$ cat config.mk
export PLATFORM = asap7
export DESIGN_NAME = falling_object_spawner
export DESIGN_NICKNAME = d
export VERILOG_FILES = /design/src/rtl/falling_object_spawner.sv
export SDC_FILE = /design/constraint.sdc
export NUM_CORES = 1
export LEC_CHECK = 0
export ABC_AREA = 1
export BUFFER_PORTS_ARGS = -buffer_cell BUFx3_ASAP7_75t_R
export CORE_ASPECT_RATIO = 0.75
export CORE_UTILIZATION = 45
export CORNER = BC
export CTS_CLUSTER_DIAMETER = 5
export DETAILED_ROUTE_END_ITERATION = 12
export MAX_ROUTING_LAYER = M5
export PLACE_DENSITY = 0.67
export SYNTH_ARGS = -nofsm -noshare
export SYNTH_HDL_FRONTEND = slang
export SYNTH_SLANG_ARGS = --single-unit
$ cat constraint.sdc
# times in ps, capacitances in fF
create_clock -name clk -period 440 [get_ports clk]
set_input_delay 88 -clock clk [delete_from_list [all_inputs] [get_ports clk]]
set_output_delay 88 -clock clk [all_outputs]
set_load 2 [all_outputs]
$ cat src/rtl/falling_object_spawner.sv
// Spawn scheduler for a pool of falling-object datapaths: per-slot FREE/LOAD/ARM/ACTIVE FSM, LFSR spawn X, common speed.
// Optional speed-up per level is enabled by defining SPAWNER_SPEEDUP_EN.
module falling_object_spawner #(
  parameter int unsigned NUM_SLOTS           = 4,
  parameter int unsigned SPAWN_PERIOD_FRAMES = 60,
  parameter int unsigned X_MIN               = 0,
  parameter int unsigned X_MAX               = 607,
  parameter int unsigned BASE_SPEED          = 64,
  parameter int unsigned SPEED_STEP          = 16,
  parameter int unsigned SPAWNS_PER_LEVEL    = 8,
  parameter int unsigned MAX_SPEED           = 256,
  parameter logic [15:0] LFSR_SEED           = 16'hACE1
) (
  input  logic                   clk,
  input  logic                   resetN,
  input  logic                   startOfFrame,
  input  logic                   enable,
  input  logic [NUM_SLOTS-1:0]   exceed,
  input  logic [NUM_SLOTS-1:0]   hit,
  output logic [NUM_SLOTS-1:0]   load,
  output logic [NUM_SLOTS-1:0]   visible,
  output logic signed [10:0]     topLeftXRand,
  output logic signed [31:0]     speed,
  output logic [3:0]             activeCount
);

  typedef enum logic [1:0] {FREE, LOAD, ARM, ACTIVE} slot_state_t;

  localparam int unsigned FW       = $clog2(SPAWN_PERIOD_FRAMES + 1);
  localparam logic [FW:0] PERIOD_V = (FW+1)'(SPAWN_PERIOD_FRAMES);
  localparam logic [10:0] RANGE_V  = 11'(X_MAX - X_MIN + 1);

  slot_state_t            state     [NUM_SLOTS];
  slot_state_t            stateNext [NUM_SLOTS];
  logic [NUM_SLOTS-1:0]   eligible, retire, sel, cool;
  logic                   found, spawnGo, periodHit, pending;
  logic [FW-1:0]          frameCnt;
  logic [FW:0]            frameInc;
  logic [15:0]            spawnCnt;
  logic [15:0]            lfsr, lfsrNext;
  logic [10:0]            rVal, offVal, xNew, xReg;
  logic [31:0]            speedReg;

  // State register
  always_ff @(posedge clk) begin
    for (int unsigned i = 0; i < NUM_SLOTS; i++) begin
      if (!resetN) state[i] <= FREE;
      else         state[i] <= stateNext[i];
    end
  end

  // A slot retired this frame stays ineligible until the next startOfFrame;
  // that startOfFrame cycle itself already counts as eligible.
  always_comb begin
    eligible = '0;
    retire   = '0;
    sel      = '0;
    found    = 1'b0;
    for (int unsigned i = 0; i < NUM_SLOTS; i++) begin
      eligible[i] = (state[i] == FREE) && (!cool[i] || startOfFrame);
      retire[i]   = (state[i] == ACTIVE) && (exceed[i] || hit[i]);
      if (eligible[i] && !found) begin
        sel[i] = 1'b1;
        found  = 1'b1;
      end
    end
    spawnGo = pending && enable && found;
  end

  // Next-state logic
  always_comb begin
    for (int unsigned i = 0; i < NUM_SLOTS; i++) begin
      stateNext[i] = state[i];
      case (state[i])
        FREE:    if (spawnGo && sel[i]) stateNext[i] = LOAD;
        LOAD:    stateNext[i] = ARM;
        ARM:     stateNext[i] = ACTIVE;
        ACTIVE:  if (retire[i]) stateNext[i] = FREE;
        default: stateNext[i] = FREE;
      endcase
    end
  end

  // Output logic
  always_comb begin
    load        = '0;
    visible     = '0;
    activeCount = '0;
    for (int unsigned i = 0; i < NUM_SLOTS; i++) begin
      load[i]     = (state[i] == LOAD);
      visible[i]  = (state[i] == ACTIVE);
      activeCount = activeCount + {3'b000, visible[i]};
    end
  end

  // Period fires on the startOfFrame that brings the count up to SPAWN_PERIOD_FRAMES
  always_comb begin
    frameInc  = {1'b0, frameCnt} + (FW+1)'(1);
    periodHit = startOfFrame && enable && (frameInc >= PERIOD_V);
  end

  always_comb begin
    lfsrNext = {1'b0, lfsr[15:1]};
    if (lfsr[0]) lfsrNext = lfsrNext ^ 16'hB400;
    rVal   = {1'b0, lfsr[9:0]};
    offVal = (rVal >= RANGE_V) ? (rVal - RANGE_V) : rVal;
    xNew   = 11'(X_MIN) + offVal;
  end

  always_ff @(posedge clk) begin
    if (!resetN) begin
      frameCnt <= '0;
      pending  <= 1'b0;
      spawnCnt <= '0;
      cool     <= '0;
      lfsr     <= LFSR_SEED;
      xReg     <= 11'(X_MIN);
    end else begin
      lfsr <= lfsrNext;
      cool <= (cool & ~{NUM_SLOTS{startOfFrame}}) | retire;
      if (startOfFrame && enable)
        frameCnt <= periodHit ? '0 : frameInc[FW-1:0];
      if (periodHit)    pending <= 1'b1;
      else if (spawnGo) pending <= 1'b0;
      if (spawnGo) begin
        xReg     <= xNew;
        spawnCnt <= spawnCnt + 16'd1;
      end
    end
  end

`ifdef SPAWNER_SPEEDUP_EN
  logic [15:0] lvlCnt;
  logic        levelTick;
  logic [31:0] speedSum;

  assign speedSum = speedReg + 32'(SPEED_STEP);

  // levelTick is high during the load cycle, so speed changes one cycle later
  always_ff @(posedge clk) begin
    if (!resetN) begin
      lvlCnt    <= '0;
      levelTick <= 1'b0;
      speedReg  <= 32'(BASE_SPEED);
    end else begin
      levelTick <= 1'b0;
      if (spawnGo) begin
        if (lvlCnt == 16'(SPAWNS_PER_LEVEL - 1)) begin
          lvlCnt    <= '0;
          levelTick <= 1'b1;
        end else begin
          lvlCnt <= lvlCnt + 16'd1;
        end
      end
      if (levelTick)
        speedReg <= (speedSum >= 32'(MAX_SPEED)) ? 32'(MAX_SPEED) : speedSum;
    end
  end
`else
  assign speedReg = 32'(BASE_SPEED);
`endif

  assign topLeftXRand = signed'(xReg);
  assign speed        = signed'(speedReg);

endmodule

==> results.sh, run 1 <==
export IMPL_status="completed"
export IMPL_track_usage=0.0711
export IMPL_tightest_slew_ps=91.5
export IMPL_ys_ff_latch=45
export IMPL_synth_main_ff_cell="DFFHQNx1"
export IMPL_drt_total_wl_um=482
export IMPL_async_flop_share=0
export IMPL_numCtsBuffers=5
export IMPL_hold_viol=0
export IMPL_gr_total_overflow=0
export IMPL_clockBufferDepth=2
export IMPL_insertion_delay_ps=41
export IMPL_cts_root_buf="BUFx2"
export IMPL_period_minus_slack_ps=337
export IMPL_initial_core_util=0.468
export IMPL_syn_to_final_growth_pct=9.53
export IMPL_path_buf_inv=2
export IMPL_path_class="reg2out"
export IMPL_ctsHtreeMaxLevel=2
export IMPL_slew_violations=0
export IMPL_rsz0062_at_grt="no"
export IMPL_final_util=0.513
export IMPL_grt_pass1_wl_um=824
export IMPL_viasPerCell=5.36
export IMPL_worst_path_largest_cell_delay_ps=58
export IMPL_num_rows=27
export IMPL_syn_avg_cell_area_um2=0.119
export IMPL_dr_pass1_iters=3
export IMPL_routedWlPerCell_um=1.29
export IMPL_cts_resized=0
export IMPL_max_freq_ghz=2.96
export IMPL_cts_sinks=45
export IMPL_drt_initial_drc_count=32
export IMPL_n_fill_cell=417
export IMPL_cts_tree="built"
export IMPL_grt_start_max_net_pins=21
export IMPL_hp_class="reg2reg"
export IMPL_drive_above_1_share=0.222
export IMPL_die_height_um=9.56
export IMPL_cts_setup_buffers=0
export IMPL_end_kind="output port"
export IMPL_slew_headroom=0.714
export IMPL_antenna_left=0
export IMPL_yosysWarnings=1
export IMPL_hold_buffers=0
export IMPL_diodes=0
export IMPL_slowest_stage="DFFHQNx1"
export IMPL_finClkSkew_ps=3.92
export IMPL_syn_instance_count=288
export IMPL_crit_family="flip-flops"
export IMPL_synth_seq_area_share=0.383
export IMPL_crit_fanout=5
export IMPL_clk_pin_slew_ps=30
export IMPL_fp_dieW_um=12.1
export IMPL_layout_commonest_cell="INVx1"
export IMPL_ios=67
export IMPL_finalCritPeriodShare=0.767
export IMPL_layout_common_cells="INVx1 (47), DFFHQNx1 (45), NAND2x1 (35)"
export IMPL_finalPower_mw=0.263
export IMPL_routabilityCongestion=0.514
export IMPL_power_density_nw_per_um2=7010
export IMPL_startpoint_type="register"
export IMPL_vdd_drop_max_mv=1.86
export IMPL_port_buffers=32
export IMPL_synth_area_um2=34.3
export IMPL_maxCapViolations=0
export IMPL_dp_hpwl_um=386
export IMPL_vias=2006
export IMPL_fp_coreArea_um2=73.2
export IMPL_path_cells="NOR2x1 -> INVx1 -> FAx1 -> AND2x2 -> XOR2x2 -> BUFx3"
export IMPL_dieArea_um2=115
export IMPL_setup_viol=0
export IMPL_drc_errors=0
export IMPL_grt_pass1_vias=1946
export IMPL_yosys_cell_types_count=28
export IMPL_crit_required_ps=352
export IMPL_tns_ps=0
export IMPL_leakage_nw=22.1
export IMPL_arrival_ps=249
export IMPL_layout_nets=332
final timing paths:
kind	from	endpoint	slack [ps]	cells past startpoint
max	state[0][0]	activeCount[1]	103	6
min	lfsr[12]	lfsr[11]	30	1
max reg2reg	state[0][0]	topLeftXRand[6]	257	5
min reg2reg	lfsr[12]	lfsr[11]	30	1
synth_stat cells, types with 2 or more instances:
cell type	n	area share
AND3x1	11	0.028
AOI21x1	15	0.051
OAI21x1	9	0.031
NOR2x1	33	0.084
OAI22x1	2	0.0085
BUFx2	37	0.079
DFFHQNx1	45	0.38
BUFx6f	3	0.013
NAND2x1	35	0.089
AO21x1	11	0.028
OR2x2	2	0.0051
NAND2x2	3	0.013
NOR3x1	2	0.0094
INVx1	47	0.060
OA21x2	10	0.030
NOR2x2	7	0.030
XOR2x2	5	0.023
routing by layer:
layer | vias up | routed length, um | share of wire | track usage
M6 | 0 | 0 | 0 | -
M1 | 867 | - | - | -
M7 | - | 0 | 0 | -
M4 | 42 | 39 | 0.081 | 0.0199
M5 | 0 | 31 | 0.064 | 0.0246
M2 | 988 | 225 | 0.47 | 0.136
M3 | 109 | 185 | 0.38 | 0.0888
logic make-up (layout without fill, tap and decap cells):
| family | Yosys count | count (layout) | synth area share |
|---|---|---|---|
| simple gates | 97 | 97 | 0.272 |
| buf+inv | 89 | 89 | 0.156 |
| compound gates | 48 | 48 | 0.152 |
| flops | 45 | 45 | 0.383 |
| xor+xnor | 6 | 6 | 0.0281 |
| other cells | 2 | 34 | 0.00255 |
| fa+ha+maj | 1 | 1 | 0.00596 |
area by class of cell:
class / count / area, um^2 / area share
repair buffers: 33 / 2.89 / 0.0769
inverters: 48 / 2.13 / 0.0567
tie cells: 34 / 1.49 / 0.0396
clock buffers: 7 / 0.554 / 0.0148
flip-flops and latches: 45 / 13.1 / 0.350
multi-input cells: 152 / 15.7 / 0.418
clock inverters: 1 / 0.0729 / 0.00194
well taps: 54 / 1.57 / 0.0420
state kept, by name, summed over array words and instances (netlist names):
register and cells:
cool 4, frameCnt 6, topLeftXRand 10, lfsr 16
state 8, pending 1
metrics by stage:
step	setup slack [ps]	instances	area [um^2]	hold WS (ps)
final	103	374	37.5	30.3
after global routing	91.1	374	37.5	31.9
after CTS	101	374	37.5	30.4
after detailed placement	149	366	36.9	30.7
after global placement	154	366	36.9	30.6
after floorplan	165	320	35.7	30.4
power breakdown:
group | switching, mW | internal (mW)
Sequential | 0.00359 | 0.157
Combinational | 0.0176 | 0.00956
Clock | 0.0505 | 0.0251
Power figures use the tool's default switching activity.
==> run 2, diff against run 1 <==
Settings changed: ABC_AREA 1 to 0, PLACE_DENSITY 0.67 to 0.68.
Clock period 440 ps to 340 ps, I/O delays scaled along.
==> results.sh, run 2 <==
export IMPL_numCtsBuffers=5
export IMPL_worst_path_largest_cell_delay_ps=57
export IMPL_setup_viol=0
export IMPL_synth_seq_area_share=0.416
export IMPL_wl_m4_um=43
export IMPL_yosys_cell_types_count=30
export IMPL_fp_coreArea_um2=67.5
export IMPL_hp_class="reg2reg"
export IMPL_die_height_um=9.25
export IMPL_finalCritPeriodShare=0.933
export IMPL_synth_top_cell_by_area="DFFHQNx1"
export IMPL_r2r_end="topLeftXRand[0]"
export IMPL_async_flop_share=0
export IMPL_synth_main_ff_cell="DFFHQNx1"
export IMPL_syn_avg_cell_area_um2=0.126
export IMPL_viasPerCell=5.74
export IMPL_rr_worst_depth=4
export IMPL_cts_resized=0
export IMPL_layout_nets=293
export IMPL_p_int_mw=0.270
export IMPL_drt_initial_drc_count=37
export IMPL_ys_top_cells_by_area="DFFHQNx1 (42%), BUFx2 (8.8%), AND2x2 (5.3%)"
export IMPL_synth_most_common_cell="DFFHQNx1"
export IMPL_synth_area_um2=31.6
export IMPL_grt_pass1_wl_um=805
export IMPL_port_buffers=32
export IMPL_initial_core_util=0.468
export IMPL_leakage_nw=22.0
export IMPL_ys_ff_latch=45
export IMPL_n_fill_cell=358
export IMPL_path_cells="NOR2x1 -> INVx1 -> FAx1 -> NAND2x1 -> XNOR2x2 -> BUFx3"
export IMPL_largest_reg_flops=16
export IMPL_clockBufferDepth=2
export IMPL_crit_start="state[1][1]"
export IMPL_cts_sinks=45
export IMPL_timing_final_ws_setup_ps=22.9
export IMPL_vias=1910
export IMPL_status="completed"
export IMPL_wl_m3_um=194
export IMPL_routabilityCongestion=0.544
export IMPL_grt_pass1_vias=1802
export IMPL_final_util=0.516
export IMPL_track_usage=0.0738
export IMPL_drc_errors=0
export IMPL_crit_required_ps=272
export IMPL_dp_hpwl_um=369
export IMPL_yosysTopAreaCellShare=0.416
export IMPL_multi_input_area_um2=13.9
export IMPL_top_register="lfsr"
export IMPL_hold_viol=0
export IMPL_worstHoldStart="lfsr[12]"
export IMPL_synth_comb_area_leader="simple AND/OR/NAND/NOR gates"
export IMPL_cts_setup_buffers=0
export IMPL_dieArea_um2=108
export IMPL_routedWlPerCell_um=1.44
export IMPL_synth_common_cells="DFFHQNx1 (45), BUFx2 (38), INVx1 (27)"
export IMPL_tightest_slew_ps=108
export IMPL_antenna_left=0
export IMPL_drt_m2_wl_um=222
export IMPL_fp_dieW_um=11.7
export IMPL_clk_pin_slew_ps=28
export IMPL_syn_instance_count=251
export IMPL_syn_to_final_growth_pct=10.2
export IMPL_swShare=0.243
export IMPL_slew_violations=0
export IMPL_layout_common_cells="DFFHQNx1 (45), TIELOx1 (33), BUFx3 (32)"
export IMPL_startpoint_type="register"
export IMPL_slowest_stage="FAx1"
export IMPL_layoutNonFillerInstCount=333
export IMPL_tns_ps=0
export IMPL_grt_start_max_net_pins=33
export IMPL_insertion_delay_ps=40
export IMPL_p_comb_frac=0.086
export IMPL_synth_xor_area_frac=0.0356
export IMPL_ctsHtreeMaxLevel=2
export IMPL_gr_total_overflow=0
export IMPL_diodes=0
export IMPL_yosys_area_share_simple=0.238
export IMPL_max_freq_ghz=3.15
export IMPL_drive_above_1_share=0.335
export IMPL_synthAdderAreaFrac=0.00647
export IMPL_hold_buffers=0
export IMPL_finalPower_mw=0.356
export IMPL_ios=67
export IMPL_period_minus_slack_ps=317
export IMPL_r2r_start="state[0][1]"
export IMPL_whs_endpoint="lfsr[11]"
export IMPL_yosysWarnings=1
export IMPL_dr_pass1_iters=4
export IMPL_final_cell_area_um2=34.8
export IMPL_path_class="reg2out"
export IMPL_placed_area_um2=34.0
export IMPL_cts_root_buf="BUFx2"
export IMPL_arrival_ps=249
export IMPL_dp_cells=325
export IMPL_p_seq_frac=0.585
export IMPL_drt_total_wl_um=481
export IMPL_ff2ff_setup_slack_ps=123
export IMPL_vdd_drop_max_mv=2.86
export IMPL_finClkSkew_ps=3.15
export IMPL_timing_hold_ws_ps=31.7
export IMPL_synth_compound_area_frac=0.159
export IMPL_slew_headroom=0.663
export IMPL_netSwitchingPower_mw=0.0867
export IMPL_cts_tree="built"
export IMPL_power_density_nw_per_um2=10200
export IMPL_hold_path_depth=1
export IMPL_end_kind="output port"
export IMPL_top_layer="M5"
export IMPL_seq_area_um2=13.1
export IMPL_num_rows=26
export IMPL_rsz0062_at_grt="no"
export IMPL_crit_fanout=5
export IMPL_maxCapViolations=0
export IMPL_layout_commonest_cell="DFFHQNx1"
export IMPL_clkPwrFrac=0.329
export IMPL_dp_slack_ps=68.5
run 2: changes by cell type after synthesis, moves of 7 or more:
cell	before	now
OA211x2	0	10
NOR2x2	7	0
NOR2x1	33	19
AND2x2	1	19
INVx1	47	27
AOI21x1	15	6
NAND2x1	35	14
run 2: power by group through the flow:
stage / sequential (mW) / clock (mW) / combinational [mW]
2_1_floorplan: 0.215 / 0 / 0.0353
3_3_place_gp: 0.216 / 0 / 0.0303
3_5_place_dp: 0.217 / 0 / 0.0303
4_1_cts: 0.209 / 0.119 / 0.0304
5_1_grt: 0.209 / 0.125 / 0.0325
6_report: 0.209 / 0.117 / 0.0306
run 2: cell families (layout without fill, tap and decap cells):
logic type	after synthesis	in the layout
AOI/OAI and AO/OA	45	45
xor gates and xnor gates	7	7
adders and majority gates	1	1
buffers and inverters	69	67
DFF	45	45
other	2	34
and+or+nand+nor	82	82
run 2: worst max-delay path by stage:
| stage | endpoint | depth (start not counted) |
|---|---|---|
| after floorplan | activeCount[1] | 5 |
| after global placement | activeCount[1] | 6 |
| after detailed placement | activeCount[1] | 6 |
| after CTS | activeCount[1] | 6 |
| after global routing | activeCount[1] | 6 |
| final | activeCount[1] | 6 |
run 2: critical path, delay by kind of cell, from the launching register on:
kind | cells | cell delay, ps
xor+xnor | 1 | 27
fa+ha+maj | 1 | 57
buf+inv | 2 | 29
flops | 1 | 53
simple gates | 2 | 42
run 2: routing by layer:
layer | GRT usage | vias to the layer above
M1 | - | 801
M2 | 0.140 | 957
M3 | 0.0932 | 105
M4 | 0.0282 | 47
M5 | 0.0190 | 0
M6 | - | 0
M7 | - | -
run 2: layout make-up:
| cell class | count | area share |
|---|---|---|
| clock buffers | 8 | 0.0239 |
| inverters | 27 | 0.0339 |
| multi-input cells | 135 | 0.398 |
| flip-flops and latches | 45 | 0.377 |
| well taps | 52 | 0.0436 |
| tie cells | 34 | 0.0427 |
| repair buffers | 32 | 0.0805 |
==> run 3, diff against run 2 <==
Settings changed: SLEW_MARGIN from default to 25.
Clock period 340 ps to 370 ps, I/O delays scaled along.
==> results.sh, run 3 (synthesized netlist as in run 2, its figures left out) <==
export IMPL_largest_reg_flops=16
export IMPL_layout_nets=293
export IMPL_finClkSkew_ps=3.90
export IMPL_clockBufferDepth=2
export IMPL_die_height_um=9.25
export IMPL_initial_core_util=0.468
export IMPL_hold_buffers=0
export IMPL_cts_setup_buffers=0
export IMPL_vdd_drop_max_mv=2.53
export IMPL_max_freq_ghz=3.09
export IMPL_ctsHtreeMaxLevel=2
export IMPL_ios=67
export IMPL_rsz0062_at_grt="no"
export IMPL_hp_class="reg2reg"
export IMPL_maxCapViolations=0
export IMPL_status="completed"
export IMPL_setup_viol=0
export IMPL_port_buffers=32
export IMPL_routabilityCongestion=0.539
export IMPL_p_int_mw=0.238
export IMPL_syn_to_final_growth_pct=9.93
export IMPL_cts_sinks=45
export IMPL_track_usage=0.0748
export IMPL_swShare=0.259
export IMPL_slew_violations=0
export IMPL_cts_root_buf="BUFx2"
export IMPL_layout_common_cells="DFFHQNx1 (45), TIELOx1 (33), BUFx3 (32)"
export IMPL_n_fill_cell=368
export IMPL_period_minus_slack_ps=324
export IMPL_crit_fanout=5
export IMPL_arrival_ps=250
export IMPL_slew_headroom=0.660
export IMPL_numCtsBuffers=5
export IMPL_path_cells="NOR2x1 -> INVx1 -> FAx1 -> NAND2x1 -> XNOR2x2 -> BUFx3"
export IMPL_tns_ps=0
export IMPL_fp_coreArea_um2=67.5
export IMPL_drt_total_wl_um=489
export IMPL_leakage_nw=22.0
export IMPL_vias=1913
export IMPL_cts_tree="built"
export IMPL_startpoint_type="register"
export IMPL_power_density_nw_per_um2=9270
export IMPL_p_comb_frac=0.087
export IMPL_viasPerCell=5.74
export IMPL_cts_resized=0
export IMPL_num_rows=26
export IMPL_routedWlPerCell_um=1.47
export IMPL_seq_area_um2=13.1
export IMPL_drive_above_1_share=0.335
export IMPL_top_register="lfsr"
export IMPL_slowest_stage="FAx1"
export IMPL_clkPwrFrac=0.316
export IMPL_tightest_slew_ps=109
export IMPL_layoutNonFillerInstCount=333
export IMPL_dp_hpwl_um=377
export IMPL_drt_initial_drc_count=64
export IMPL_crit_family="adder cells"
export IMPL_end_kind="output port"
export IMPL_dieArea_um2=108
export IMPL_multi_input_area_um2=13.9
export IMPL_antenna_left=0
export IMPL_finalCritPeriodShare=0.876
export IMPL_grt_start_max_net_pins=33
export IMPL_crit_required_ps=296
export IMPL_netSwitchingPower_mw=0.0833
export IMPL_grt_pass1_vias=1838
export IMPL_dp_cells=325
export IMPL_hold_viol=0
export IMPL_p_seq_frac=0.597
export IMPL_diodes=0
export IMPL_gr_total_overflow=0
export IMPL_layout_commonest_cell="DFFHQNx1"
export IMPL_drc_errors=0
export IMPL_path_buf_inv=2
export IMPL_worst_path_largest_cell_delay_ps=57
export IMPL_path_class="reg2out"
export IMPL_dr_pass1_iters=3
export IMPL_insertion_delay_ps=41
export IMPL_clk_pin_slew_ps=31
export IMPL_fp_dieW_um=11.7
export IMPL_grt_pass1_wl_um=817
[run 3: changes by cell type in the layout (fill, tap and decap cells not counted), sizes merged]
cell / before / now
BUF: 40 / 38
INV: 27 / 29
[run 3: power by group through the flow]
stage / clock network (mW) / registers (mW) / logic [mW]
floorplan: 0 / 0.198 / 0.0324
global placement: 0 / 0.199 / 0.0279
CTS: 0.104 / 0.192 / 0.0280
finish: 0.102 / 0.192 / 0.0281
global route: 0.108 / 0.192 / 0.0299
detailed placement: 0 / 0.199 / 0.0279
[run 3: stage by stage]
step	area (um^2)	power, mW	util	hold WS, ps	setup WS (ps)
final	34.7	0.322	0.514	31.8	46.0
after global routing	34.7	0.331	0.514	34.2	32.8
after CTS	34.7	0.324	0.514	32.4	43.8
after detailed placement	34.0	0.227	0.503	31.1	92.1
after global placement	34.0	0.227	0.503	30.6	96.4
after floorplan	33.0	0.230	-	30.4	110
[run 3: worst paths after layout]
kind | slack, ps | start | cells after the start | end
min | 32 | lfsr[12] | 1 | lfsr[11]
max | 46 | state[0][1] | 6 | activeCount[1]
max reg2reg | 154 | state[0][1] | 4 | topLeftXRand[7]
min reg2reg | 32 | lfsr[12] | 1 | lfsr[11]
[run 3: layout make-up]
| class | count | share of cell area |
|---|---|---|
| clock buffer | 6 | 0.0172 |
| clock inverter | 2 | 0.00420 |
| inverter | 27 | 0.0340 |
| multi-input combinational | 135 | 0.399 |
| sequential | 45 | 0.378 |
| tap | 52 | 0.0437 |
| tie | 34 | 0.0429 |
| timing repair buffer | 32 | 0.0807 |
[run 3: metal layers]
metal,part of all wire,global-route usage,vias up,wire [um]
M1,-,-,801,-
M2,0.45,0.140,969,220
M3,0.42,0.0989,97,207
M4,0.078,0.0275,46,38
M5,0.047,0.0170,0,23
M6,0,-,0,0
M7,0,-,-,0
